$ cat src/rtl/i2c_tx_feeder_pkg.sv
// Shared serial-controller definitions: feeder state encoding and FIFO entry layout.
package i2c_tx_feeder_pkg;

    typedef enum logic [1:0] {
        ST_IDLE      = 2'b00,
        ST_ARMED     = 2'b01,
        ST_SENDING   = 2'b10,
        ST_WAIT_DONE = 2'b11
    } feeder_state_t;

    localparam int I2C_ENTRY_W  = 9;
    localparam int I2C_LAST_BIT = 8;

endpackage

$ cat src/rtl/i2c_byte_fifo.sv
// Synchronous show-ahead FIFO; the head entry is visible combinationally on rd_entry.
module i2c_byte_fifo #(
    parameter int DEPTH  = 16,
    parameter int ADDR_W = 4,
    parameter int WIDTH  = 9
) (
    input  logic              clk,
    input  logic              rst,
    input  logic              push,
    input  logic [WIDTH-1:0]  wr_entry,
    input  logic              pop,
    output logic [WIDTH-1:0]  rd_entry,
    output logic [ADDR_W:0]   count,
    output logic              full,
    output logic              empty
);

    logic [WIDTH-1:0]  mem [DEPTH];
    logic [ADDR_W-1:0] wr_ptr;
    logic [ADDR_W-1:0] rd_ptr;
    logic              push_ok;
    logic              pop_ok;

    assign full     = (count == (ADDR_W + 1)'(DEPTH));
    assign empty    = (count == '0);
    assign rd_entry = mem[rd_ptr];

    // A push while full is still taken when the head leaves on the same edge.
    assign push_ok = push && (!full || pop);
    assign pop_ok  = pop && !empty;

    always_ff @(posedge clk) begin
        if (push_ok) begin
            mem[wr_ptr] <= wr_entry;
        end
    end

    always_ff @(posedge clk or posedge rst) begin
        if (rst) begin
            wr_ptr <= '0;
            rd_ptr <= '0;
            count  <= '0;
        end else begin
            if (push_ok) wr_ptr <= wr_ptr + 1'b1;
            if (pop_ok)  rd_ptr <= rd_ptr + 1'b1;
            case ({push_ok, pop_ok})
                2'b10:   count <= count + 1'b1;
                2'b01:   count <= count - 1'b1;
                default: count <= count;
            endcase
        end
    end

endmodule

$ cat src/rtl/i2c_tx_feeder.sv
// Byte-framing buffer ahead of the I2C byte transmitter; releases a transaction
// only once every byte of it is buffered.
module i2c_tx_feeder
    import i2c_tx_feeder_pkg::*;
#(
    parameter int DEPTH  = 16,
    parameter int ADDR_W = 4
) (
    input  logic       clk,
    input  logic       rst,
    input  logic [7:0] wr_data,
    input  logic       wr_last,
    input  logic       wr_en,
    output logic       full,
    output logic [7:0] data,
    output logic       data_ready,
    output logic       en,
    input  logic       data_req,
    input  logic       done,
    output logic       busy,
    output logic       overflow,
    output logic       proto_err
);

    // Handshake: data is valid while data_ready=1; a data_req pulse consumes the
    // head byte on the edge ending that cycle. done closes the transaction.

    feeder_state_t          state;
    feeder_state_t          state_next;
    logic [I2C_ENTRY_W-1:0] head;
    logic [ADDR_W:0]        fifo_count;
    logic [ADDR_W:0]        txn_count;
    logic                   fifo_empty;
    logic                   head_last;
    logic                   sending;
    logic                   pop;
    logic                   push_ok;
    logic                   ready_next;
    logic                   en_next;
    logic                   busy_next;

    assign data      = head[7:0];
    assign head_last = head[I2C_LAST_BIT];
    assign sending   = (state == ST_ARMED) || (state == ST_SENDING);
    assign pop       = data_req && sending && !fifo_empty;
    assign push_ok   = wr_en && (!full || pop);

    i2c_byte_fifo #(
        .DEPTH  (DEPTH),
        .ADDR_W (ADDR_W),
        .WIDTH  (I2C_ENTRY_W)
    ) u_fifo (
        .clk      (clk),
        .rst      (rst),
        .push     (wr_en),
        .wr_entry ({wr_last, wr_data}),
        .pop      (pop),
        .rd_entry (head),
        .count    (fifo_count),
        .full     (full),
        .empty    (fifo_empty)
    );

    // Registered outputs are loaded from the next-state decode so they track state.
    always_ff @(posedge clk or posedge rst) begin
        if (rst) begin
            state      <= ST_IDLE;
            data_ready <= 1'b0;
            en         <= 1'b0;
            busy       <= 1'b0;
        end else begin
            state      <= state_next;
            data_ready <= ready_next;
            en         <= en_next;
            busy       <= busy_next;
        end
    end

    always_comb begin
        state_next = state;
        case (state)
            ST_IDLE:      if (txn_count != '0) state_next = ST_ARMED;
            ST_ARMED:     if (pop) state_next = head_last ? ST_WAIT_DONE : ST_SENDING;
            ST_SENDING:   if (pop && head_last) state_next = ST_WAIT_DONE;
            ST_WAIT_DONE: if (done) state_next = ST_IDLE;
            default:      state_next = ST_IDLE;
        endcase
    end

    always_comb begin
        ready_next = (state_next == ST_ARMED) || (state_next == ST_SENDING);
        en_next    = ready_next;
        busy_next  = (state_next != ST_IDLE);
    end

    always_ff @(posedge clk or posedge rst) begin
        if (rst) begin
            txn_count <= '0;
            overflow  <= 1'b0;
            proto_err <= 1'b0;
        end else begin
            case ({push_ok && wr_last, pop && head_last})
                2'b10:   txn_count <= txn_count + 1'b1;
                2'b01:   txn_count <= txn_count - 1'b1;
                default: txn_count <= txn_count;
            endcase
            if (wr_en && !push_ok) overflow <= 1'b1;
            if ((data_req && (!sending || fifo_count == '0)) ||
                (done && state != ST_WAIT_DONE)) begin
                proto_err <= 1'b1;
            end
        end
    end

endmodule

$ cat config.mk
export PLATFORM = asap7
export DESIGN_NAME = i2c_tx_feeder
export DESIGN_NICKNAME = d
export VERILOG_FILES = /design/src/rtl/i2c_tx_feeder_pkg.sv /design/src/rtl/i2c_byte_fifo.sv /design/src/rtl/i2c_tx_feeder.sv
export SDC_FILE = /design/constraint.sdc
export NUM_CORES = 1
export LEC_CHECK = 0
export BUFFER_PORTS_ARGS = -buffer_cell BUFx2_ASAP7_75t_R
export CAP_MARGIN = 25
export CORE_UTILIZATION = 56
export CORNER = BC
export DETAILED_ROUTE_END_ITERATION = 10
export GPL_TIMING_DRIVEN = 1
export HOLD_SLACK_MARGIN = 2.0
export PLACE_DENSITY = 0.83
export RECOVER_POWER = 100
export SETUP_SLACK_MARGIN = 5.0
export SLEW_MARGIN = 20
export SYNTH_ARGS = -nofsm -noshare
export SYNTH_HDL_FRONTEND = slang
export SYNTH_SLANG_ARGS = --single-unit
$ cat constraint.sdc
# times in ps, capacitances in fF
create_clock -name clk -period 320 [get_ports clk]
set_input_delay 16 -clock clk [delete_from_list [all_inputs] [get_ports clk]]
set_output_delay 16 -clock clk [all_outputs]
set_load 1 [all_outputs]
### Yosys cells after proc, flatten, opt, wreduce, memory -nomap -nowiden

Memory sizes are Yosys's and may differ from the RTL's.
Index checks and enable logic that the tools add are counted.

* memory bits (writable): 144
* register bits: 24
* memories kept: 1
* output and inout bits: 14

* muxes and demuxes: 10
* reductions and logical operators: 24
* equality and inequality tests: 11
* $add $sub $neg: 6

Memory list
* u_fifo.mem: depth 16, width 9, read ports 1, clocked after Yosys merged registers in 0, write ports 1, RTL line i2c_byte_fifo.sv:18 `logic [WIDTH-1:0] mem [DEPTH];`

Operator list (count)
* 5-bit case mux with 2 select lines: 2
* 5-bit by 1-bit adder with 5-bit output, second input constant: 2
* 2-bit equality test, second input constant: 5
* 5-bit by 1-bit subtractor with 5-bit output, second input constant: 2
* 1-bit logical AND: 9
* 4-bit by 1-bit adder with 4-bit output, second input constant: 2
* 2-bit by 1-bit equality test with 1-bit output, second input constant: 4
* 2-bit two-way mux: 4
* 2-bit case mux with 4 select lines: 1
* 2-bit nonzero test: 3
* 5-bit equality test, second input constant: 1
* 5-bit logical NOT: 1
* 1-bit logical OR: 5
* 5-bit nonzero test: 1
* 1-bit logical NOT: 4
* 1-bit two-way mux: 3
* 2-bit logical NOT: 1
* 2-bit inequality test, second input constant: 1

### Longest topological paths before layout

Gate-level depths: netlist (run 1).

* depth in word-level cells: 9
* gate-level depth with buffers: 13
* gate-level depth less buffers: 12

### Cells and area by module

A second synthesis (run 1) with hierarchy kept.

* cell total of the unflattened synthesis: 990
* area total of the unflattened synthesis: 127.036 µm²

Modules (own cells, without submodules)
* i2c_byte_fifo: instances 1, area each 114.628 µm², cells each 899
* i2c_tx_feeder: instances 1, area each 12.408 µm², cells each 91

### Worst setup path after synthesis (run 1)

Ideal clock, no wire load.

* path type: register to register
* from: reg u_fifo.rd_ptr[0]
* to: reg txn_count[3]
* setup time: 14.7 ps
* clock period less this slack: 320.1 ps
* arrival time: 305.4 ps
* data required time: 305.3 ps
* cell stages (with the launch flop): 14
* buffers on the path: 1
* path slack: -0.1 ps
* cells stage by stage: DFFASRHQNx1 -> INVx1 -> BUFx4f -> AO211x2 -> AO33x2 -> OR4x1 -> INVx1 -> FAx1 -> INVx1 -> FAx1 -> INVx1 -> OR5x1 -> OA21x2 -> XNOR2x2

* longest elaborated chain between the ends: 4
* elaborated cells on any way between the ends: 6
* those cells by class: 2 x eq/ne; 1 x mux; 2 x reduce/logical; 1 x memory

Ends and longest elaborated chain
* start, declared: RTL line i2c_byte_fifo.sv:20 `logic [ADDR_W-1:0] rd_ptr;`
* start signal, assigned: RTL line i2c_byte_fifo.sv:45 `if (pop_ok) rd_ptr <= rd_ptr + 1'b1;`
* memory read 16 x 9 bit (*)
* 1-bit logical AND (*): RTL line i2c_tx_feeder.sv:102 `case ({push_ok && wr_last, pop && head_last})`
* 2-bit by 1-bit equality test with 1-bit output / 2-bit equality test (equally long branches): RTL line i2c_tx_feeder.sv:102
* 5-bit case mux with 2 select lines / 2-bit nonzero test (equally long branches)
* end signal, assigned: RTL line i2c_tx_feeder.sv:103 `2'b10: txn_count <= txn_count + 1'b1;`
* end signal, assigned: RTL line i2c_tx_feeder.sv:104 `2'b01: txn_count <= txn_count - 1'b1;`
* end signal, assigned: RTL line i2c_tx_feeder.sv:105 `default: txn_count <= txn_count;`
* end, declared: RTL line i2c_tx_feeder.sv:32 `logic [ADDR_W:0] txn_count;`

Mark *: on every way between the ends. The rest lies on a longest branch, timed or not.
A chain may end at the register's enable or synchronous reset.

### Worst setup path in the final report (run 1)

* from: reg u_fifo.rd_ptr[0]
* to: out data[6]

* longest elaborated chain between the ends: 1

Ends and longest elaborated chain
* memory read 16 x 9 bit
* end, declared: RTL line i2c_tx_feeder.sv:15 `output logic [7:0] data,`

No other way between the ends.

==> summary.txt, run 1 <==
Placement
  – RD Place Congestion: 0.572
  – Hpwl dp: 1450 um
  – Placed instance area: 126 um2
  – DP Cell Count: 1056
  – I/O Buffers: 27
  – Dpl ws: 4.79 ps

Outcome
  – Status: finished with violations
  – Failing checks: setup timing

Logic synthesis
  – Post-synth top flop: DFFHQNx1
  – Synthesized area: 126 um2
  – Yosys warns: 1
  – Synth Instances: 941
  – Unique masters post-synth: 38
  – Seq cells post-synth: 168
  – Async SR Flop Fraction: 14.3%
  – Post-synth top area cell: DFFHQNx1
  – Area contributors post-synth: DFFHQNx1, NAND2x1, OA21x2
  – Yosys top cell area share: 33.4%
  – Mean post-synth cell area: 0.134 um2
  – Register area share after synthesis: 40.6%

Power
  – Clk pwr share: 16.4%
  – Flop pwr share: 35.6%
  – P_leak: 84.6 nW
  – Pwr Total: 5.18 mW
  – Power share of the combinational group: 48.0%
  – Switch Pwr: 1.75 mW
  – Power Density: 37700 nW/um2
  – Switching Fraction: 33.8%
  – VDD IR max: 10.2 mV
  – Power Internal: 3.43 mW

Detailed routing
  – WL final: 2450 um
  – Residual DRC count: 0
  – Pre-Repair DR Iteration Count: 4
  – DRT antenna net count: 0
  – Initial DRC Count: 163
  – Post-DR wirelength/cell: 2.16 um
  – Via Count: 8411
  – Via-per-instance ratio: 7.43

Clock tree
  – Clk buf depth: 2
  – Root Buffer: BUFx4
  – Clk Latency, worst-skew pair: 63 ps
  – CTS Sinks: 168
  – CTS H-Tree Depth: 4
  – Cts bufs inserted: 17
  – CTS tree: done
  – Clock transition at path regs: 14 ps

Floorplanning
  – Die height: 17.0 um
  – Die area: 288 um2
  – Initial Utilization: 56.8%
  – CORE AREA: 221 um2
  – Site row count: 55
  – IO Pins: 28
  – DIE WIDTH: 17.0 um

Finish
  – Nets: 1027
  – Fill cells: 1009
  – Final core occ: 62.0%
  – Post-route cell area: 137 um2
  – Layout Cells excl Fill: 1132
  – Most frequent cells in the layout: NAND2x1, OA21x2, DFFHQNx1, INVx1, BUFx2
  – Commonest non-fill, non-tap cell in the layout: NAND2x1
  – Share of cells above drive strength 1: 40.3%
  – Area grow syn2layout: 9.15%
  – Multi-input logic area: 63.1 um2
  – # diodes: 0
  – FF/Latch Area: 51.1 um2

Worst setup path
  – Critical Path AT: 310 ps
  – Setup crit start kind: flip-flop
  – R2R depth: 14
  – Setup CP Type: reg -> out
  – Worst Setup End Kind: primary output
  – CP max FO: 71
  – WP data required: 304 ps

GRT
  – GR Overflow Total: 0
  – GRT Overall Usage: 10.3%
  – Largest net degree at the start of global routing: 71
  – Vias in the first global route: 7594
  – First-pass GRT wire length: 3780 um

STA
  – Slew headroom: 50.2%
  – Tightest Pin Transition: 159 ps
  – Min Tclk post-route: 326 ps
  – Hold_ws: 1.23 ps
  – Fmax: 3.06 GHz
  – Max Slew Vio Count: 0
  – Clock Skews: 4.87 ps
  – Setup violation total in the final timing report: 4
  – Fin Setup TNS: -20.8 ps
  – Final setup margin: -6.32 ps
  – Period utilization: 102%
  – RSZ-0062 raised after global routing: yes
  – Final Hold Viols: 0

Flow run
  – Max-cap viol count: 0

Min path
  – Hold Crit Class: in -> async
-- final timing paths --
path,from,endpoint,slack (ps)
max,u_fifo.rd_ptr[0],data[6],-6
min,rst,busy,1
max reg2reg,u_fifo.rd_ptr[0],txn_count[3],1
min reg2reg,overflow,overflow,38
max in group asynchronous,rst,u_fifo.rd_ptr[2],285
min in group clk,done,proto_err,8
-- timing repair --
item                                    CTS  global route
hold buffers                             31             0
gates cloned                              0             1
endpoints found under the setup margin    9             9
endpoints found under the hold margin   175             0
gates resized for setup                   7            18
setup buffers                             4             8
pin swaps                                 3            10
-- power groups by stage --
stage	logic [mW]	registers, mW	clock network, mW
2_1_floorplan	2.18	1.80	0
3_3_place_gp	2.31	1.86	0
3_5_place_dp	2.34	1.87	0
4_1_cts	2.38	1.84	0.850
5_1_grt	2.58	1.87	0.875
6_report	2.48	1.84	0.848
-- registers in the layout, summed over array words and instances (netlist names) --
signal,count
u_fifo.mem,144
state,2
proto_err,1
txn_count,5
u_fifo.wr_ptr,4
overflow,1
en,1
u_fifo.count,5
u_fifo.rd_ptr,4
busy,1
-- routing by layer --
| metal | vias to the layer above | global-route usage (%) | routed length [um] |
|---|---|---|---|
| M3 | 502 | 21.5 | 1260 |
| M4 | 47 | 1.68 | 252 |
| M1 | 3238 | - | - |
| M5 | 2 | 2.38 | 47 |
| M6 | 0 | 0.0440 | 2 |
| M2 | 4622 | 24.2 | 885 |
| M7 | - | 0.0399 | 0 |
-- cell families (layout without fill, tap and decap cells) --
family                     Yosys count  count (layout)  share of synthesized area, %
other                                1              24                        0.0348
AOI/OAI and AO/OA                  286             286                          25.1
and+or+nand+nor                    316             316                          22.5
adders and majority gates            4               4                         0.649
buffers and inverters              154             212                          9.47
xor gates and xnor gates            12              12                          1.54
DFF                                168             168                          40.6
-- cells in the mapped netlist (5+ instances only) --
cell / number
OR4x1: 11
NAND2x1: 204
AOI211x1: 8
OR3x1: 26
OA211x2: 47
AO211x2: 8
AO21x1: 41
AND2x2: 30
DFFHQNx1: 144
NOR2x1: 5
OR2x2: 10
BUFx12f: 10
INVx1: 75
BUFx2: 46
OA21x2: 159
BUFx3: 9
XNOR2x2: 10
AND4x1: 5
BUFx6f: 10
AND3x1: 16
OAI21x1: 12
DFFASRHQNx1: 24
-- critical path, stage by stage (launching register included) --
cell         delay, ps
DFFASRHQNx1         43
BUFx3               22
BUFx16f             19
AND2x2              35
AO21x1              16
OA21x2              18
OAI21x1              6
AND3x1              20
OR2x2               15
BUFx2               13
-- final cells by class --
cell class | instances | area share (%)
sequential | 168 | 37.2
timing repair buffer | 104 | 6.57
inverter | 76 | 2.46
tie | 24 | 0.765
tap | 110 | 2.34
clock inverter | 7 | 0.542
clock buffer | 25 | 4.12
multi-input combinational | 618 | 46.0
No activity file was read; power rests on OpenSTA's default activity.
==> inputs of run 2 (changes only) <==
- CELL_PAD_IN_SITES_DETAIL_PLACEMENT: not set -> 1
- CELL_PAD_IN_SITES_GLOBAL_PLACEMENT: not set -> 2
- CORE_UTILIZATION: 56 -> 38
- PLACE_DENSITY: 0.83 -> 0.82
- SKIP_LAST_GASP: not set -> 1
==> summary.txt, run 2 (same netlist as run 1, synthesis figures left out) <==
STA
  – Fmax: 3.22 GHz (was 3.06 GHz)
  – Clock Skews: 9.11 ps (was 4.87 ps)
  – Min Tclk post-route: 311 ps (was 326 ps)
  – Fin Setup TNS: 0 ps (was -20.8 ps)
  – Slew headroom: 51.2% (was 50.2%)
  – Tightest Pin Transition: 156 ps (was 159 ps)
  – RSZ-0062 raised after global routing: yes (unchanged)
  – Final Hold Viols: 0 (unchanged)
  – Period utilization: 97.2% (was 102%)
  – Setup violation total in the final timing report: 0 (was 4)
  – Max Slew Vio Count: 0 (unchanged)

Clock tree
  – Root Buffer: BUFx4 (unchanged)
  – Cts bufs inserted: 17 (unchanged)
  – Clk buf depth: 2 (unchanged)
  – CTS tree: done (unchanged)
  – CTS Sinks: 168 (unchanged)
  – CTS H-Tree Depth: 4 (unchanged)
  – Clock transition at path regs: 15 ps (was 14 ps)
  – Clk Latency, worst-skew pair: 69 ps (was 63 ps)

Worst setup path
  – R2R depth: 13 (was 14)
  – Setup crit end: data[1] (was data[6])
  – Worst setup path start: u_fifo.rd_ptr[0] (unchanged)
  – CP max FO: 34 (was 71)
  – Worst Setup End Kind: primary output (unchanged)
  – Setup CP Type: reg -> out (unchanged)
  – FF-to-FF End: txn_count[3] (unchanged)
  – Reg2Reg Launch Point: u_fifo.rd_ptr[0] (unchanged)
  – Critical Path AT: 295 ps (was 310 ps)
  – Setup crit start kind: flip-flop (unchanged)
  – R2R setup slack: 11 ps (was 1 ps)
  – WP data required: 304 ps (about the same)

Detailed routing
  – Initial DRC Count: 202 (was 163)
  – Post-DR wirelength/cell: 2.24 um (was 2.16 um)
  – Via-per-instance ratio: 7.15 (was 7.43)
  – Residual DRC count: 0 (unchanged)
  – Via Count: 8179 (was 8411)
  – WL final: 2560 um (was 2450 um)
  – Pre-Repair DR Iteration Count: 3 (was 4)
  – DRT antenna net count: 0 (unchanged)

Placement
  – RD Place Congestion: 0.541 (was 0.572)
  – I/O Buffers: 27 (unchanged)
  – Placed instance area: 127 um2 (was 126 um2)
  – Hpwl dp: 1620 um (was 1450 um)
  – DP Cell Count: 1078 (was 1056)

GRT
  – M3 usage: 16.4% (was 21.5%)
  – M2 Resource Use GR: 18.0% (was 24.2%)
  – Vias in the first global route: 7666 (was 7594)
  – M4 GRT Util: 1.90% (was 1.68%)
  – GR peak layer: M2 (unchanged)
  – First-pass GRT wire length: 4010 um (was 3780 um)
  – GRT Overall Usage: 7.78% (was 10.3%)
  – GR Overflow Total: 0 (unchanged)
  – Largest net degree at the start of global routing: 39 (was 71)

Finish
  – Most frequent cells in the layout: NAND2x1, OA21x2, DFFHQNx1, INVx1, BUFx2 (unchanged)
  – Biggest registers after layout: u_fifo.mem x144, txn_count x5, u_fifo.count x5 (unchanged)
  – Top reg by flops: u_fifo.mem (unchanged)
  – Final core occ: 41.4% (was 62.0%)
  – # diodes: 0 (unchanged)
  – Area grow syn2layout: 8.11% (was 9.15%)
  – Share of cells above drive strength 1: 39.5% (was 40.3%)
  – Nets: 1015 (was 1027)
  – Number of flip-flops in the largest register: 144 (unchanged)
  – Post-route cell area: 136 um2 (was 137 um2)
  – Fill cells: 1980 (was 1009)
  – Commonest non-fill, non-tap cell in the layout: NAND2x1 (unchanged)
  – Layout Cells excl Fill: 1144 (was 1132)

Flow run
  – Max-cap viol count: 0 (unchanged)

Power
  – Power Density: 36500 nW/um2 (was 37700 nW/um2)
  – P_leak: 81.4 nW (was 84.6 nW)
  – Pwr Total: 4.96 mW (was 5.18 mW)
  – VDD IR max: 6.63 mV (was 10.2 mV)

Floorplanning
  – DIE WIDTH: 20.2 um (was 17.0 um)
  – CORE AREA: 328 um2 (was 221 um2)
  – Die height: 20.2 um (was 17.0 um)
  – Die area: 408 um2 (was 288 um2)
  – IO Pins: 28 (unchanged)
  – Site row count: 67 (was 55)
  – Initial Utilization: 38.3% (was 56.8%)

Outcome
  – Status: finished clean (was finished with violations)

Min path
  – Hold Crit Class: in -> async (unchanged)
run 2: changes by cell type in the layout (fill, tap and decap cells not counted), sizes merged:
cell,delta
BUF,-17
CKINVDC,+5
run 2: what timing repair did:
| action | CTS | global route |
|---|---|---|
| cloned | 0 | 1 |
| resized for setup | 4 | 8 |
| pin swaps | 0 | 1 |
| setup buffers | 3 | 3 |
| hold endpoints to repair | 174 | 0 |
| hold buffers | 27 | 0 |
| endpoints found under the setup margin | 5 | 7 |
run 2: worst max-delay path: stages (launching register included):
cell and delay [ps]:
DFFASRHQNx1 50, BUFx6f 21, BUFx4f 20, AND2x4 27, AO21x1 15, OA21x2 18, OAI21x1 6, AND3x1 22
OR2x2 15, BUFx2 13
run 2: stage by stage:
stage	worst slack (ps)	hold WS [ps]
finish	9.06	1.10
global placement	6.96	37.1
detailed placement	3.61	37.4
floorplan	7.66	21.6
global route	1.00	2.89
CTS	6.02	3.35
run 2: where the power goes:
group / switching, mW / total, mW / leakage (nW) / internal, mW
logic: 1.06 / 2.41 / 53.4 / 1.35
registers: 0.333 / 1.83 / 23.4 / 1.49
clock network: 0.352 / 0.715 / 4.63 / 0.363
run 2: cell type report:
cell class	count	area (um2)	share of cell area (%)
well taps	134	3.91	2.87
flip-flops and latches	168	51.1	37.6
repair buffers	92	7.67	5.64
tie cells	24	1.05	0.772
clock inverters	12	2.26	1.66
multi-input cells	618	62.7	46.1
clock buffers	20	3.83	2.82
inverters	76	3.40	2.50
run 2: layer usage:
metal / up-vias / routed length [um]
M1: 3214 / -
M2: 4701 / 1110
M3: 227 / 1290
M4: 37 / 122
M5: 0 / 34
M6: 0 / 0
M7: - / 0
run 2: worst min-delay path by stage:
stage / depth (start not counted) / slack, ps / end / start
after floorplan: 1 / 22 / u_fifo.mem[0][8] / wr_last
after global placement: 1 / 37 / overflow / overflow
after detailed placement: 1 / 37 / overflow / overflow
after CTS: 3 / 3 / busy / rst
after global routing: 4 / 3 / u_fifo.mem[14][7] / wr_data[7]
final: 3 / 1 / u_fifo.wr_ptr[3] / rst
==> inputs of run 3 (changes only) <==
- clock period: 320 -> 260 ps (I/O delays scaled with it)
==> summary.txt, run 3 (same netlist as run 1, synthesis figures left out) <==
Floorplanning
  – Site row count: 67 (unchanged)
  – DIE WIDTH: 20.2 um (unchanged)
  – CORE AREA: 328 um2 (unchanged)
  – Die area: 408 um2 (unchanged)
  – IO Pins: 28 (unchanged)
  – Die height: 20.2 um (unchanged)
  – Initial Utilization: 38.3% (unchanged)

Finish
  – # diodes: 0 (unchanged)
  – Top reg by flops: u_fifo.mem (unchanged)
  – Commonest non-fill, non-tap cell in the layout: NAND2x1 (unchanged)
  – Number of flip-flops in the largest register: 144 (unchanged)
  – Nets: 1088 (was 1015)
  – Area grow syn2layout: 14.7% (was 8.11%)
  – Final core occ: 43.9% (was 41.4%)
  – Most frequent cells in the layout: NAND2x1, OA21x2, DFFHQNx1, BUFx3, INVx1 (was NAND2x1, OA21x2, DFFHQNx1, INVx1, BUFx2)
  – Share of cells above drive strength 1: 43.9% (was 39.5%)
  – Biggest registers after layout: u_fifo.mem x144, txn_count x5, u_fifo.count x5 (unchanged)

Clock tree
  – CTS H-Tree Depth: 4 (unchanged)
  – CTS Sinks: 168 (unchanged)
  – Clk Latency, worst-skew pair: 65 ps (was 69 ps)
  – Root Buffer: BUFx4 (unchanged)
  – CTS tree: done (unchanged)
  – Clock transition at path regs: 15 ps (about the same)
  – Cts bufs inserted: 17 (unchanged)
  – Clk buf depth: 2 (unchanged)

Power
  – Power Density: 45400 nW/um2 (was 36500 nW/um2)
  – Power Internal: 4.29 mW (was 3.21 mW)
  – P_leak: 90.3 nW (was 81.4 nW)
  – Clk pwr share: 13.7% (was 14.4%)
  – Switch Pwr: 2.26 mW (was 1.74 mW)
  – Switching Fraction: 34.5% (was 35.2%)
  – Pwr Total: 6.54 mW (was 4.96 mW)
  – Power share of the combinational group: 52.2% (was 48.7%)
  – VDD IR max: 9.78 mV (was 6.63 mV)
  – Flop pwr share: 34.1% (was 36.9%)

Worst setup path
  – CP max FO: 6 (was 34)
  – CP max stage delay: 56 ps (was 50 ps)
  – Number of cells on the critical path: 13 (was 9)
  – Crit-path leading delay family: buffers and inverters (was simple AND/OR/NAND/NOR gates)
  – R2R depth: 13 (unchanged)
  – CP bufs+invs: 4 (was 3)
  – Critical Path AT: 366 ps (was 295 ps)
  – Worst Setup End Kind: flip-flop (was primary output)
  – Setup CP Type: reg -> reg (was reg -> out)
  – Setup crit start kind: flip-flop (unchanged)
  – Critical-path cell list: BUFx6f -> AND2x4 -> AO211x2 -> AO33x2 -> OR4x1 -> INVx2 -> FAx1 -> INVx1 -> FAx1 -> INVx1 -> OR5x1 -> OA21x2 -> XNOR2x2 (was BUFx6f -> BUFx4f -> AND2x4 -> AO21x1 -> OA21x2 -> OAI21x1 -> AND3x1 -> OR2x2 -> BUFx2)
  – Cell with the largest stage delay on the worst path: DFFASRHQNx1 (unchanged)
  – WP data required: 309 ps (was 304 ps)

Detailed routing
  – Routed M4 length: 149 um (was 122 um)
  – Initial DRC Count: 118 (was 202)
  – Residual DRC count: 0 (unchanged)
  – Pre-Repair DR Iteration Count: 3 (unchanged)
  – DRT antenna net count: 0 (unchanged)
  – Via Count: 8649 (was 8179)
  – Via-per-instance ratio: 7.11 (was 7.15)
  – Top layer in use: M5 (unchanged)
  – Post-DR wirelength/cell: 2.27 um (was 2.24 um)
  – WL M3: 1410 um (was 1290 um)
  – WL M2: 1160 um (was 1110 um)
  – WL final: 2760 um (was 2560 um)

STA
  – Clock Skews: 4.50 ps (was 9.11 ps)
  – Final Hold Viols: 0 (unchanged)
  – Final setup margin: -56.9 ps (was 9.06 ps)
  – Fmax: 3.16 GHz
  – Period utilization: 122%
  – Slew headroom: 51.2% (about the same)
  – Setup violation total in the final timing report: 11 (was 0)
  – Min Tclk post-route: 317 ps
  – Hold_ws: 5.37 ps (was 1.10 ps)
  – Tightest Pin Transition: 156 ps (about the same)
  – Max Slew Vio Count: 0 (unchanged)
  – RSZ-0062 raised after global routing: yes (unchanged)

Flow run
  – Max-cap viol count: 0 (unchanged)

GRT
  – First-pass GRT wire length: 4220 um (was 4010 um)
  – GR Overflow Total: 0 (unchanged)
  – Vias in the first global route: 8016 (was 7666)
  – GRT Overall Usage: 8.23% (was 7.78%)
  – Largest net degree at the start of global routing: 44 (was 39)

Min path
  – Hold Crit Class: in -> reg (was in -> async)
  – Hold Path Depth: 4

Placement
  – Dpl ws: -46.1 ps (was 3.61 ps)
  – I/O Buffers: 27 (unchanged)
  – RD Place Congestion: 0.527 (was 0.541)
  – Hpwl dp: 1720 um (was 1620 um)

Outcome
  – Status: finished with violations (was finished clean)
  – Failing checks: setup timing
-- run 3: cell count changes in the layout (fill, tap and decap cells not counted), moves of 3 or more --
cell | previous run | this run
BUFx4f | 4 | 1
BUFx6f | 7 | 16
CKINVDCx5p33 | 4 | 1
BUFx2 | 58 | 63
BUFx12f | 0 | 6
BUFx3 | 25 | 78
-- run 3: power groups by stage --
stage | combinational (mW) | clock (mW) | sequential (mW)
6_report | 3.42 | 0.897 | 2.23
5_1_grt | 3.56 | 0.935 | 2.26
4_1_cts | 3.34 | 0.905 | 2.23
3_5_place_dp | 3.17 | 0 | 2.26
3_3_place_gp | 3.14 | 0 | 2.26
2_1_floorplan | 2.70 | 0 | 2.22
-- run 3: layer usage --
layer	up-vias	GRT usage [%]
M2	4973	19.3
M7	-	0
M3	282	17.2
M6	0	0
M1	3361	-
M5	0	1.42
M4	33	1.91
-- run 3: stage by stage --
step | instance area, um2 | setup TNS [ps] | std cells
detailed placement | 133 | -184 | 1137
global placement | 133 | -172 | 1137
finish | 144 | -469 | 1217
global route | 144 | -582 | 1217
floorplan | 127 | -109 | 964
CTS | 143 | -391 | 1210
-- run 3: repair_timing --
item / in CTS / in global routing
setup endpoints to repair: 12 / 14
gates resized for setup: 21 / 22
setup buffers: 9 / 5
cloned: 4 / 1
pin swaps: 6 / 18
hold endpoints to repair: 175 / 1
hold buffers: 28 / 1
-- run 3: worst paths after layout --
kind | startpoint | endpoint | slack (ps)
setup / recovery | u_fifo.rd_ptr[0] | txn_count[3] | -57
hold / removal | wr_data[1] | u_fifo.mem[15][1] | 5
setup reg to reg | u_fifo.rd_ptr[0] | txn_count[3] | -57
hold reg to reg | overflow | overflow | 39
max in group asynchronous | rst | u_fifo.count[3] | 219
min in group asynchronous | rst | txn_count[1] | 11
-- run 3: area by class of cell --
type	instances	area (um2)
fillers	2041	184
multi-input cells	618	62.9
flip-flops and latches	168	51.1
repair buffers	165	16.0
clock buffers	20	3.95
well taps	134	3.91
inverters	76	3.38
clock inverters	12	1.90
tie cells	24	1.05
-- run 3: worst min-delay path, cell delays in order --
cell	delay [ps]
BUFx2	10
BUFx2	12
BUFx2	25
OA21x2	21
